### config.mk
export PLATFORM = asap7
export DESIGN_NAME = xor_parity_rx
export DESIGN_NICKNAME = d
export VERILOG_FILES = /design/src/rtl/xor_parity_pkg.sv /design/src/rtl/xor_bit_timer.sv /design/src/rtl/xor_parity_rx.sv
export SDC_FILE = /design/constraint.sdc
export NUM_CORES = 1
export LEC_CHECK = 0
export BUFFER_PORTS_ARGS = -buffer_cell BUFx2_ASAP7_75t_R
export CAP_MARGIN = 10
export CORE_ASPECT_RATIO = 1.25
export CORE_UTILIZATION = 45
export CORNER = TC
export DETAILED_ROUTE_END_ITERATION = 16
export PLACE_DENSITY = 0.76
export SLEW_MARGIN = 20
export SYNTH_ARGS = -nofsm -noshare
export SYNTH_HDL_FRONTEND = slang
export SYNTH_HIERARCHICAL = 1
export SYNTH_MINIMUM_KEEP_SIZE = 0
export SYNTH_SLANG_ARGS = --single-unit
### constraint.sdc
# times in ps, capacitances in fF
create_clock -name clk -period 540 [get_ports clk]
set_input_delay 0 -clock clk [delete_from_list [all_inputs] [get_ports clk]]
set_output_delay 0 -clock clk [all_outputs]
set_load 2 [all_outputs]
### src/rtl/xor_parity_pkg.sv
// Shared types and helpers for the XOR parity serial receiver.
// Holds the receiver FSM state encoding, the parity sense and a
// reduction-XOR helper used by the parity check.
package xor_parity_pkg;

  // Receiver FSM states (3-bit encoding)
  typedef enum logic [2:0] {
    ST_IDLE      = 3'd0,
    ST_START     = 3'd1,
    ST_DATA      = 3'd2,
    ST_PARITY    = 3'd3,
    ST_STOP      = 3'd4,
    ST_WAIT_IDLE = 3'd5
  } rx_state_t;

  // Even parity: data bits XOR parity bit must come out 0
  localparam logic EVEN_PARITY = 1'b0;

  // Widest word the reduction helper accepts; narrower words are zero-extended
  localparam int XOR_MAX_W = 16;

  // Reduction XOR over a zero-extended data word
  function automatic logic xor_reduce(input logic [XOR_MAX_W-1:0] bits);
    return ^bits;
  endfunction

endpackage

### src/rtl/xor_bit_timer.sv
// Loadable down-counter that paces the serial bit sampling.
// load has priority and sets the count; otherwise the count walks down to
// zero and parks there. tick is high whenever the count sits at zero.
module xor_bit_timer
  import xor_parity_pkg::*;
#(
  parameter int CLKS_PER_BIT = 16,
  parameter int W            = $clog2(CLKS_PER_BIT)
) (
  input  logic         clk,
  input  logic         reset,
  input  logic         load,
  input  logic [W-1:0] load_val,
  output logic         tick
);

  logic [W-1:0] cnt;

  // Count down from the loaded value, saturating at zero
  always_ff @(posedge clk or posedge reset) begin
    if (reset) begin
      cnt <= '0;
    end else if (load) begin
      cnt <= load_val;
    end else if (cnt != '0) begin
      cnt <= cnt - W'(1);
    end
  end

  assign tick = (cnt == '0);

endmodule

### src/rtl/xor_parity_rx.sv
// Serial frame receiver: start, DATA_W data bits LSB-first, even parity
// bit, stop bit. Each received word is presented on a valid/ready port
// together with per-word parity, framing and overrun flags.
// Build option: define RX_SYNC_EN to pass rx through a 2-flop synchroniser
// (reset value 1) ahead of the FSM; every latency then grows by 2 cycles.
module xor_parity_rx
  import xor_parity_pkg::*;
#(
  parameter int DATA_W       = 8,
  parameter int CLKS_PER_BIT = 16
) (
  input  logic              clk,
  input  logic              reset,
  input  logic              rx,
  output logic [DATA_W-1:0] data_out,
  output logic              valid,
  input  logic              ready,
  output logic              parity_err,
  output logic              frame_err,
  output logic              overrun,
  output logic              busy
);

  localparam int TW = $clog2(CLKS_PER_BIT);
  localparam int IW = (DATA_W > 1) ? $clog2(DATA_W) : 1;

  // First sample lands mid start bit, later ones one full bit apart
  localparam logic [TW-1:0] BIT_HALF = TW'(CLKS_PER_BIT / 2 - 1);
  localparam logic [TW-1:0] BIT_FULL = TW'(CLKS_PER_BIT - 1);
  localparam logic [IW-1:0] IDX_LAST = IW'(DATA_W - 1);

  rx_state_t         state;
  logic [IW-1:0]     idx;
  logic [DATA_W-1:0] shreg;
  logic              perr;
  logic              rx_s;
  logic              tmr_load;
  logic [TW-1:0]     tmr_val;
  logic              tick;

`ifdef RX_SYNC_EN
  logic [1:0] sync;

  // Two-flop synchroniser; resets to the idle line level
  always_ff @(posedge clk or posedge reset) begin
    if (reset) begin
      sync <= 2'b11;
    end else begin
      sync <= {sync[0], rx};
    end
  end

  assign rx_s = sync[1];
`else
  assign rx_s = rx;
`endif

  // Timer reload: half a bit on start detect, a full bit after each timed sample
  always_comb begin
    tmr_load = 1'b0;
    tmr_val  = BIT_FULL;
    case (state)
      ST_IDLE: begin
        if (!rx_s) begin
          tmr_load = 1'b1;
          tmr_val  = BIT_HALF;
        end
      end
      ST_START, ST_DATA, ST_PARITY: begin
        if (tick) tmr_load = 1'b1;
      end
      default: ;
    endcase
  end

  xor_bit_timer #(
    .CLKS_PER_BIT (CLKS_PER_BIT),
    .W            (TW)
  ) u_timer (
    .clk      (clk),
    .reset    (reset),
    .load     (tmr_load),
    .load_val (tmr_val),
    .tick     (tick)
  );

  // Frame FSM plus output word register; a word load overrides a same-cycle accept
  always_ff @(posedge clk or posedge reset) begin
    if (reset) begin
      state      <= ST_IDLE;
      idx        <= '0;
      shreg      <= '0;
      perr       <= 1'b0;
      data_out   <= '0;
      valid      <= 1'b0;
      parity_err <= 1'b0;
      frame_err  <= 1'b0;
      overrun    <= 1'b0;
    end else begin
      if (valid && ready) begin
        valid      <= 1'b0;
        parity_err <= 1'b0;
        frame_err  <= 1'b0;
        overrun    <= 1'b0;
      end

      case (state)
        ST_IDLE: begin
          if (!rx_s) state <= ST_START;
        end

        ST_START: begin
          if (tick) begin
            idx   <= '0;
            state <= rx_s ? ST_IDLE : ST_DATA;
          end
        end

        ST_DATA: begin
          if (tick) begin
            shreg[idx] <= rx_s;
            if (idx == IDX_LAST) begin
              state <= ST_PARITY;
            end else begin
              idx <= idx + IW'(1);
            end
          end
        end

        ST_PARITY: begin
          if (tick) begin
            perr  <= xor_reduce(XOR_MAX_W'(shreg)) ^ rx_s ^ EVEN_PARITY;
            state <= ST_STOP;
          end
        end

        ST_STOP: begin
          if (tick) begin
            data_out   <= shreg;
            parity_err <= perr;
            frame_err  <= ~rx_s;
            overrun    <= valid & ~ready;
            valid      <= 1'b1;
            state      <= rx_s ? ST_IDLE : ST_WAIT_IDLE;
          end
        end

        ST_WAIT_IDLE: begin
          if (rx_s) state <= ST_IDLE;
        end

        default: state <= ST_IDLE;
      endcase
    end
  end

  assign busy = (state != ST_IDLE);

endmodule

# After elaboration in Yosys (flattened, before gate mapping)

Cells that the tools add are included.
Widths: inputs -> output; s select.

Bits in registers: 31
Input bits: 4
Output and inout bits: 13

Add/sub/neg operators: 2
Order comparisons: 2
Equal/unequal tests: 14
Multiplexer cells: 36
Bitwise operators: 4
Reductions and logical operators: 15

Operators with widths:

| cell                | number |
|---|---|
| $mux 3              | 11 |
| $pmux 3 s6          | 1 |
| $mux 4              | 4 |
| $ne 2x2->1 const B  | 8 |
| $reduce_xor 16->1   | 1 |
| $mux 1              | 15 |
| $eq 3x3->1 const B  | 3 |
| $bwmux 8            | 1 |
| $reduce_and 7->1    | 1 |
| $eq 3x2->1 const B  | 2 |
| $pmux 3 s2          | 1 |
| $reduce_and 2->1    | 3 |
| $logic_not 4->1     | 1 |
| $lt 3x4->1 const B  | 1 |
| $reduce_and 4->1    | 1 |
| $reduce_bool 2->1   | 2 |
| $reduce_bool 4->1   | 1 |
| $sub 4x1->4 const B | 1 |
| $add 3x1->3 const B | 1 |
| $demux 1 s3         | 1 |
| $eq 3x1->1 const B  | 1 |
| $ge 3x1->1 const B  | 1 |
| $logic_not 3->1     | 1 |
| $reduce_bool 3->1   | 1 |
| other kinds (7)     | 9 |

# Depth between registers and ports, before layout

Gate-level depths: netlist of the first run.

Depth after elaboration: 5
Depth in mapped cells: 9
Gate-level depth less buffers: 7

# Hierarchy

Netlist of the first run, hierarchy kept.

By module, submodules not included:

| module        | instances | cells each | area an instance (sq um) | sequential area each (sq um) |
|---|---|---|---|---|
| xor_parity_rx | 1         | 156        | 22.337                   | 10.235 |
| xor_bit_timer | 1         | 23         | 3.251                    | 1.516 |

# Worst setup path before layout of the first run

Ideal clock, no wire load.

Path kind: reg2reg
From: register u_timer.cnt[1]
To: register shreg[6]
Library setup time: 18.8 ps
Arrival: 289.5 ps
Setup slack: 231.7 ps
Stages on the path, launching flop included: 10
Buffers on the path: 2
Cells stage by stage: DFFASRHQNx1 > AND3x1 > AND2x2 > BUFx6f > NAND2x2 > OR4x1 > BUFx6f > OR3x1 > NAND2x1 > OA21x2

Cells in the longest elaborated chain, start to end: 2

Ends and longest elaborated chain:

| item                            | line                 | text |
|---|---|---|
| from (decl)                     | xor_bit_timer.sv:17  | `logic [W-1:0] cnt;` |
| from (signal assigned)          | xor_bit_timer.sv:24  | `cnt <= load_val;` |
| from (signal assigned)          | xor_bit_timer.sv:26  | `cnt <= cnt - W'(1);` |
| $logic_not 4->1                 | xor_bit_timer.sv:30  | `assign tick = (cnt == '0);` |
| via tick                        | xor_parity_rx.sv:39  | `logic tick;` |
| $reduce_and 2->1 (no line)      | -                    |  |
| to (signal, indexed assignment) | xor_parity_rx.sv:121 | `shreg[idx] <= rx_s;` |
| to (decl)                       | xor_parity_rx.sv:34  | `logic [DATA_W-1:0] shreg;` |

The timed path passes the listed nets, and every way through them passes these cells.
A chain may end at the register's enable or synchronous reset.

# Worst setup path after layout of the first run

Ends and elaborated chain as after synthesis.

==> results_dict.tcl, run 1 <==
set metrics [dict create \
    avgSynthCellArea_um2 0.143 \
    p_per_area_nw_per_um2 9840 \
    m2Wirelength_um 144 \
    cts_max_level 2 \
    layout_setup_ws_ps 210 \
    num_vias 1683 \
    fmax_mhz 3030 \
    crit_fanout 8 \
    crit_type "flop to flop" \
    synthCells 179 \
    rsz0062_at_grt "false" \
    critPathLaunchType "flop" \
    wl_per_cell_um 1.31 \
    required_ps 575 \
    layout_commonest_cell "TIEHIx1" \
    worstPathArrival_ps 365 \
    nFillCells 304 \
    dieArea_um2 91.2 \
    startpoint "u_timer/cnt[1]" \
    grt_pass1_wl_um 668 \
    nNetsFinal 239 \
    cts_tree "done" \
    r2r_cells 7 \
    vias_per_cell 5.69 \
    hold_class "primary input to async pin" \
    antenna_cells_inserted 0 \
    design_area_um2 30.4 \
    ir_drop_uv 1600 \
    use_m3 0.116 \
    post-place-ws_ps 220 \
    leakage_nw 20.8 \
    ctsRootBufferMaster "BUFx2" \
    timing.hold.ws_ps 11.3 \
    grt_max_degree 28 \
    total_power_w 0.000299 \
    clock_path_buffers 2 \
    first_iter_violations 54 \
    worst_pin_slew_ps 228 \
    finalCriticalPeriod_ps 330 \
    ios 17 \
    initial_utilization 0.472 \
    fin_skew_ps 5.40 \
    min_period_over_period 0.611 \
    layout_common_cells "34 x TIEHIx1, 32 x BUFx2, 31 x DFFASRHQNx1, 24 x INVx1, 19 x NAND2x1" \
    ys_seq_area_frac 0.459 \
    ys_types 33 \
    rows 30 \
    wl_um 388 \
    die_x_um 8.74 \
    fp.coreArea_um2 54.2 \
    port-buffer-count 16 \
    grt_overflow_total 0 \
    place_area_um2 28.8 \
    die_h_um 10.4 \
    dpl.hpwl_um 290 \
    drc 0 \
    layout-drive-gt1-share 0.322 \
    ys_ff_latch 31 \
    grt_usage 0.0565 \
    r2r_end "shreg[6]" \
    rrSetupSlack_ps 210 \
    r2r-start "u_timer/cnt[1]" \
    clk_pin_slew_worst_paths_ps 32 \
    setup_viol 0 \
    wl_m3_um 203 \
    area_growth_pct 18.7 \
    finalHoldViolCount 0 \
    dr_wl_m4_um 29 \
    cp-end-kind "flop" \
    place_congestion 0.518 \
    clock_latency_ps 51 \
    drtAntennaViolNets 0 \
    max_slew_margin 0.288 \
    grt_pass1_vias 1552 \
    gr-usage-m2 0.118 \
    drv_slew 0 \
    cts-resized-gates 0 \
    yosysWarnings 33 \
    grt_util_m4 0.0212 \
    syn-cell-area_um2 25.6 \
    maxCapViolations 0 \
    status "finished clean" \
    final.setup.tns_ps 0 \
    clock-sinks 31 \
    cts_made_buffers 5 \
    dr.pass1.iters 3 \
    busiest_layer "M2" \
]
[cells in the mapped netlist, drive strengths merged]
cell / n / area share
DFFASRHQN: 31 / 0.46
TIEHI: 2 / 0.0034
OA211: 2 / 0.0091
AO221: 1 / 0.0063
AOI22: 1 / 0.0057
AND4: 3 / 0.013
AO32: 1 / 0.0046
BUF: 10 / 0.045
OR3: 14 / 0.048
OAI21: 12 / 0.055
XNOR2: 7 / 0.045
NOR2: 3 / 0.010
AND3: 2 / 0.0068
OR5: 1 / 0.0046
AOI21: 2 / 0.0091
XOR2: 1 / 0.0063
AND2: 10 / 0.034
AND5: 1 / 0.0046
OA21: 17 / 0.068
NAND2: 20 / 0.071
AO21: 7 / 0.024
OR4: 3 / 0.012
OAI22: 1 / 0.0057
INV: 26 / 0.047
OR2: 1 / 0.0034
[worst max-delay path, stage by stage (launching register included)]
cell and delay (ps):
DFFASRHQNx1 79, AND3x1 37, AND2x2 37, NAND2x2 18, OR4x1 63, OR3x1 41, NAND2x1 13, OA21x2 23
[cell type report]
class | count | area (um^2) | share of cell area
clock buffers | 7 | 0.744 | 0.0245
clock inverters | 1 | 0.0729 | 0.00240
inverters | 26 | 1.21 | 0.0398
multi-input cells | 110 | 11.4 | 0.375
flip-flops and latches | 31 | 11.8 | 0.387
well taps | 60 | 1.75 | 0.0576
tie cells | 34 | 1.49 | 0.0490
repair buffers | 27 | 1.97 | 0.0648
[worst max-delay path by stage]
stage,endpoint,slack [ps],cells past startpoint
final,shreg[6],210,7
after global routing,shreg[6],203,7
after CTS,shreg[6],212,7
after detailed placement,shreg[6],220,7
after global placement,shreg[6],224,7
after floorplan,shreg[6],232,9
[stage by stage]
| stage | instances | utilization |
|---|---|---|
| 2_1_floorplan | 211 | - |
| 3_3_place_gp | 277 | 0.530 |
| 3_5_place_dp | 277 | 0.530 |
| 4_1_cts | 294 | 0.557 |
| 5_1_grt | 296 | 0.560 |
| 6_report | 296 | 0.560 |
[where the power goes]
part / internal [W] / switching (W)
sequential: 0.0000902 / 0.0000277
combinational: 0.0000670 / 0.0000663
clock: 0.0000240 / 0.0000237
total: 0.000181 / 0.000118
[flip-flops by register name, summed over array words and instances, names as in the netlist]
| signal | cells |
|---|---|
| data_out | 8 |
| shreg | 8 |
| u_timer/cnt | 4 |
| idx | 3 |
| state | 3 |
| frame_err | 1 |
| overrun | 1 |
| parity_err | 1 |
| perr | 1 |
| valid | 1 |
[logic make-up (layout without fill, tap and decap cells)]
| kind of cell | after synthesis | after routing | synth area share |
|---|---|---|---|
| buffers and inverters | 36 | 61 | 0.0923 |
| other | 2 | 34 | 0.00342 |
| xor gates and xnor gates | 8 | 8 | 0.0513 |
| AOI/OAI and AO/OA | 44 | 44 | 0.187 |
| DFF | 31 | 31 | 0.459 |
| and+or+nand+nor | 58 | 58 | 0.207 |
[repair_timing]
action / 4_1_cts / 5_1_grt
setup buffers: 0 / 0
endpoints found under the setup margin: 0 / 0
hold buffers: 9 / 2
hold endpoints to repair: 10 / 3
[layer usage]
layer  part of all wire  up-vias
M1                    -      660
M2                 0.37      943
M3                 0.52       70
M4                0.075       10
M5                0.026        0
M6                    0        0
M7                    0        -
(Power assumes the default switching activity.)
==> run 2, diff against run 1 <==
==> constraint.sdc (replaced) <==
# times in ps, capacitances in fF
create_clock -name clk -period 340 [get_ports clk]
set_input_delay 0 -clock clk [delete_from_list [all_inputs] [get_ports clk]]
set_output_delay 0 -clock clk [all_outputs]
set_load 2 [all_outputs]
==> results_dict.tcl, run 2 (synthesis gave the netlist of run 1 again) <==
set metrics [dict create \
    status "finished clean" \
    num_vias 1664 \
    dieArea_um2 91.2 \
    startpoint "u_timer/cnt[1]" \
    critPathLaunchType "flop" \
    layout-drive-gt1-share 0.331 \
    r2r_end "shreg[2]" \
    clock_latency_ps 50 \
    grt_pass1_vias 1577 \
    wl_um 381 \
    layout_common_cells "34 x TIEHIx1, 31 x DFFASRHQNx1, 30 x BUFx2, 24 x INVx1, 19 x NAND2x1" \
    wl_per_cell_um 1.27 \
    r2r_cells 7 \
    fin_skew_ps 4.46 \
    layout_setup_ws_ps 34.1 \
    dr.pass1.iters 2 \
    clock-sinks 31 \
    finalHoldViolCount 0 \
    crit_fanout 8 \
    cp-end-kind "flop" \
    post-place-ws_ps 43.8 \
    cts_made_buffers 5 \
    top_regs "data_out: 8 flops, shreg: 8 flops, u_timer/cnt: 4 flops" \
    drtAntennaViolNets 0 \
    place_congestion 0.520 \
    port-buffer-count 16 \
    cts_tree "done" \
    grt_max_degree 28 \
    hold_class "primary input to flop" \
    cts_hold_buffers 9 \
    clock_path_buffers 2 \
    max_slew_margin 0.281 \
    drc 0 \
    fmax_mhz 3270 \
    whs_path_depth 3 \
    worstPathArrival_ps 339 \
    use_m3 0.117 \
    ctsRootBufferMaster "BUFx2" \
    cts-resized-gates 0 \
    leakage_nw 21.5 \
    rsz0062_at_grt "false" \
    ir_drop_uv 2660 \
    setup_viol 0 \
    min_delay_worst_endpoint "shreg[6]" \
    rrSetupSlack_ps 34 \
    rows 30 \
    total_power_w 0.000478 \
    nNetsFinal 242 \
    fp.coreArea_um2 54.2 \
    grt_pass1_wl_um 671 \
    crit_type "flop to flop" \
    die_h_um 10.4 \
    final.setup.tns_ps 0 \
    drv_slew 0 \
    ios 17 \
    antenna_cells_inserted 0 \
    worst_pin_slew_ps 230 \
    cts_setup_buffers 0 \
    worstHoldStart "rx" \
    grt_usage 0.0554 \
    layout_commonest_cell "TIEHIx1" \
    required_ps 373 \
    maxCapViolations 0 \
    first_iter_violations 81 \
    initial_utilization 0.472 \
    grt_util_m4 0.0198 \
    grt_overflow_total 0 \
    p_per_area_nw_per_um2 15600 \
    dpl.hpwl_um 281 \
    gr-usage-m2 0.114 \
    area_growth_pct 19.8 \
    clk_pin_slew_worst_paths_ps 30 \
    finalCriticalPeriod_ps 306 \
    cts_max_level 2 \
    vias_per_cell 5.57 \
    busiest_layer "M3" \
    min_period_over_period 0.900 \
    die_x_um 8.74 \
    r2r-start "u_timer/cnt[1]" \
]
-- run 2: changes by cell type in the layout (fill, tap and decap cells not counted), sizes merged --
cell,before,now
BUF,34,37
-- run 2: through the flow --
step / utilization / hold WS (ps) / instances / cell area [um^2]
2_1_floorplan: - / -12.5 / 211 / 27.0
3_3_place_gp: 0.538 / 8.19 / 282 / 29.2
3_5_place_dp: 0.538 / 8.27 / 282 / 29.2
4_1_cts: 0.565 / 1.07 / 299 / 30.7
5_1_grt: 0.565 / 0.273 / 299 / 30.7
6_report: 0.565 / 1.53 / 299 / 30.7
-- run 2: worst max-delay path by stage --
| stage | to | slack [ps] | cells after the start |
|---|---|---|---|
| after floorplan | shreg[6] | 32 | 9 |
| after global placement | shreg[2] | 49 | 7 |
| after detailed placement | shreg[6] | 44 | 7 |
| after CTS | shreg[2] | 36 | 7 |
| after global routing | shreg[2] | 27 | 7 |
| final | shreg[2] | 34 | 7 |
-- run 2: metal layers --
metal	vias up	wire length [um]	share of wire
M7	-	0	0
M6	0	0	0
M5	0	9	0.024
M4	10	31	0.081
M3	69	202	0.53
M2	920	139	0.36
M1	665	-	-
-- run 2: where the power goes --
part | internal (W) | total, W | switching [W]
Combinational | 0.000110 | 0.000225 | 0.000115
Clock | 0.0000382 | 0.0000757 | 0.0000374
Sequential | 0.000143 | 0.000178 | 0.0000350
-- run 2: layout make-up --
| class | instances | area [um^2] |
|---|---|---|
| fillers | 300 | 23.6 |
| inverters | 26 | 1.21 |
| flip-flops and latches | 31 | 11.8 |
| clock inverters | 1 | 0.0729 |
| multi-input cells | 110 | 11.4 |
| repair buffers | 30 | 2.26 |
| tie cells | 34 | 1.49 |
| well taps | 60 | 1.75 |
| clock buffers | 7 | 0.744 |
-- run 2: worst max-delay path: stages (launching register included) --
cell	delay (ps)
DFFASRHQNx1	79
AND3x1	37
AND2x2	37
NAND2x2	18
OR4x1	44
OR3x1	36
NAND2x1	13
OA21x2	23
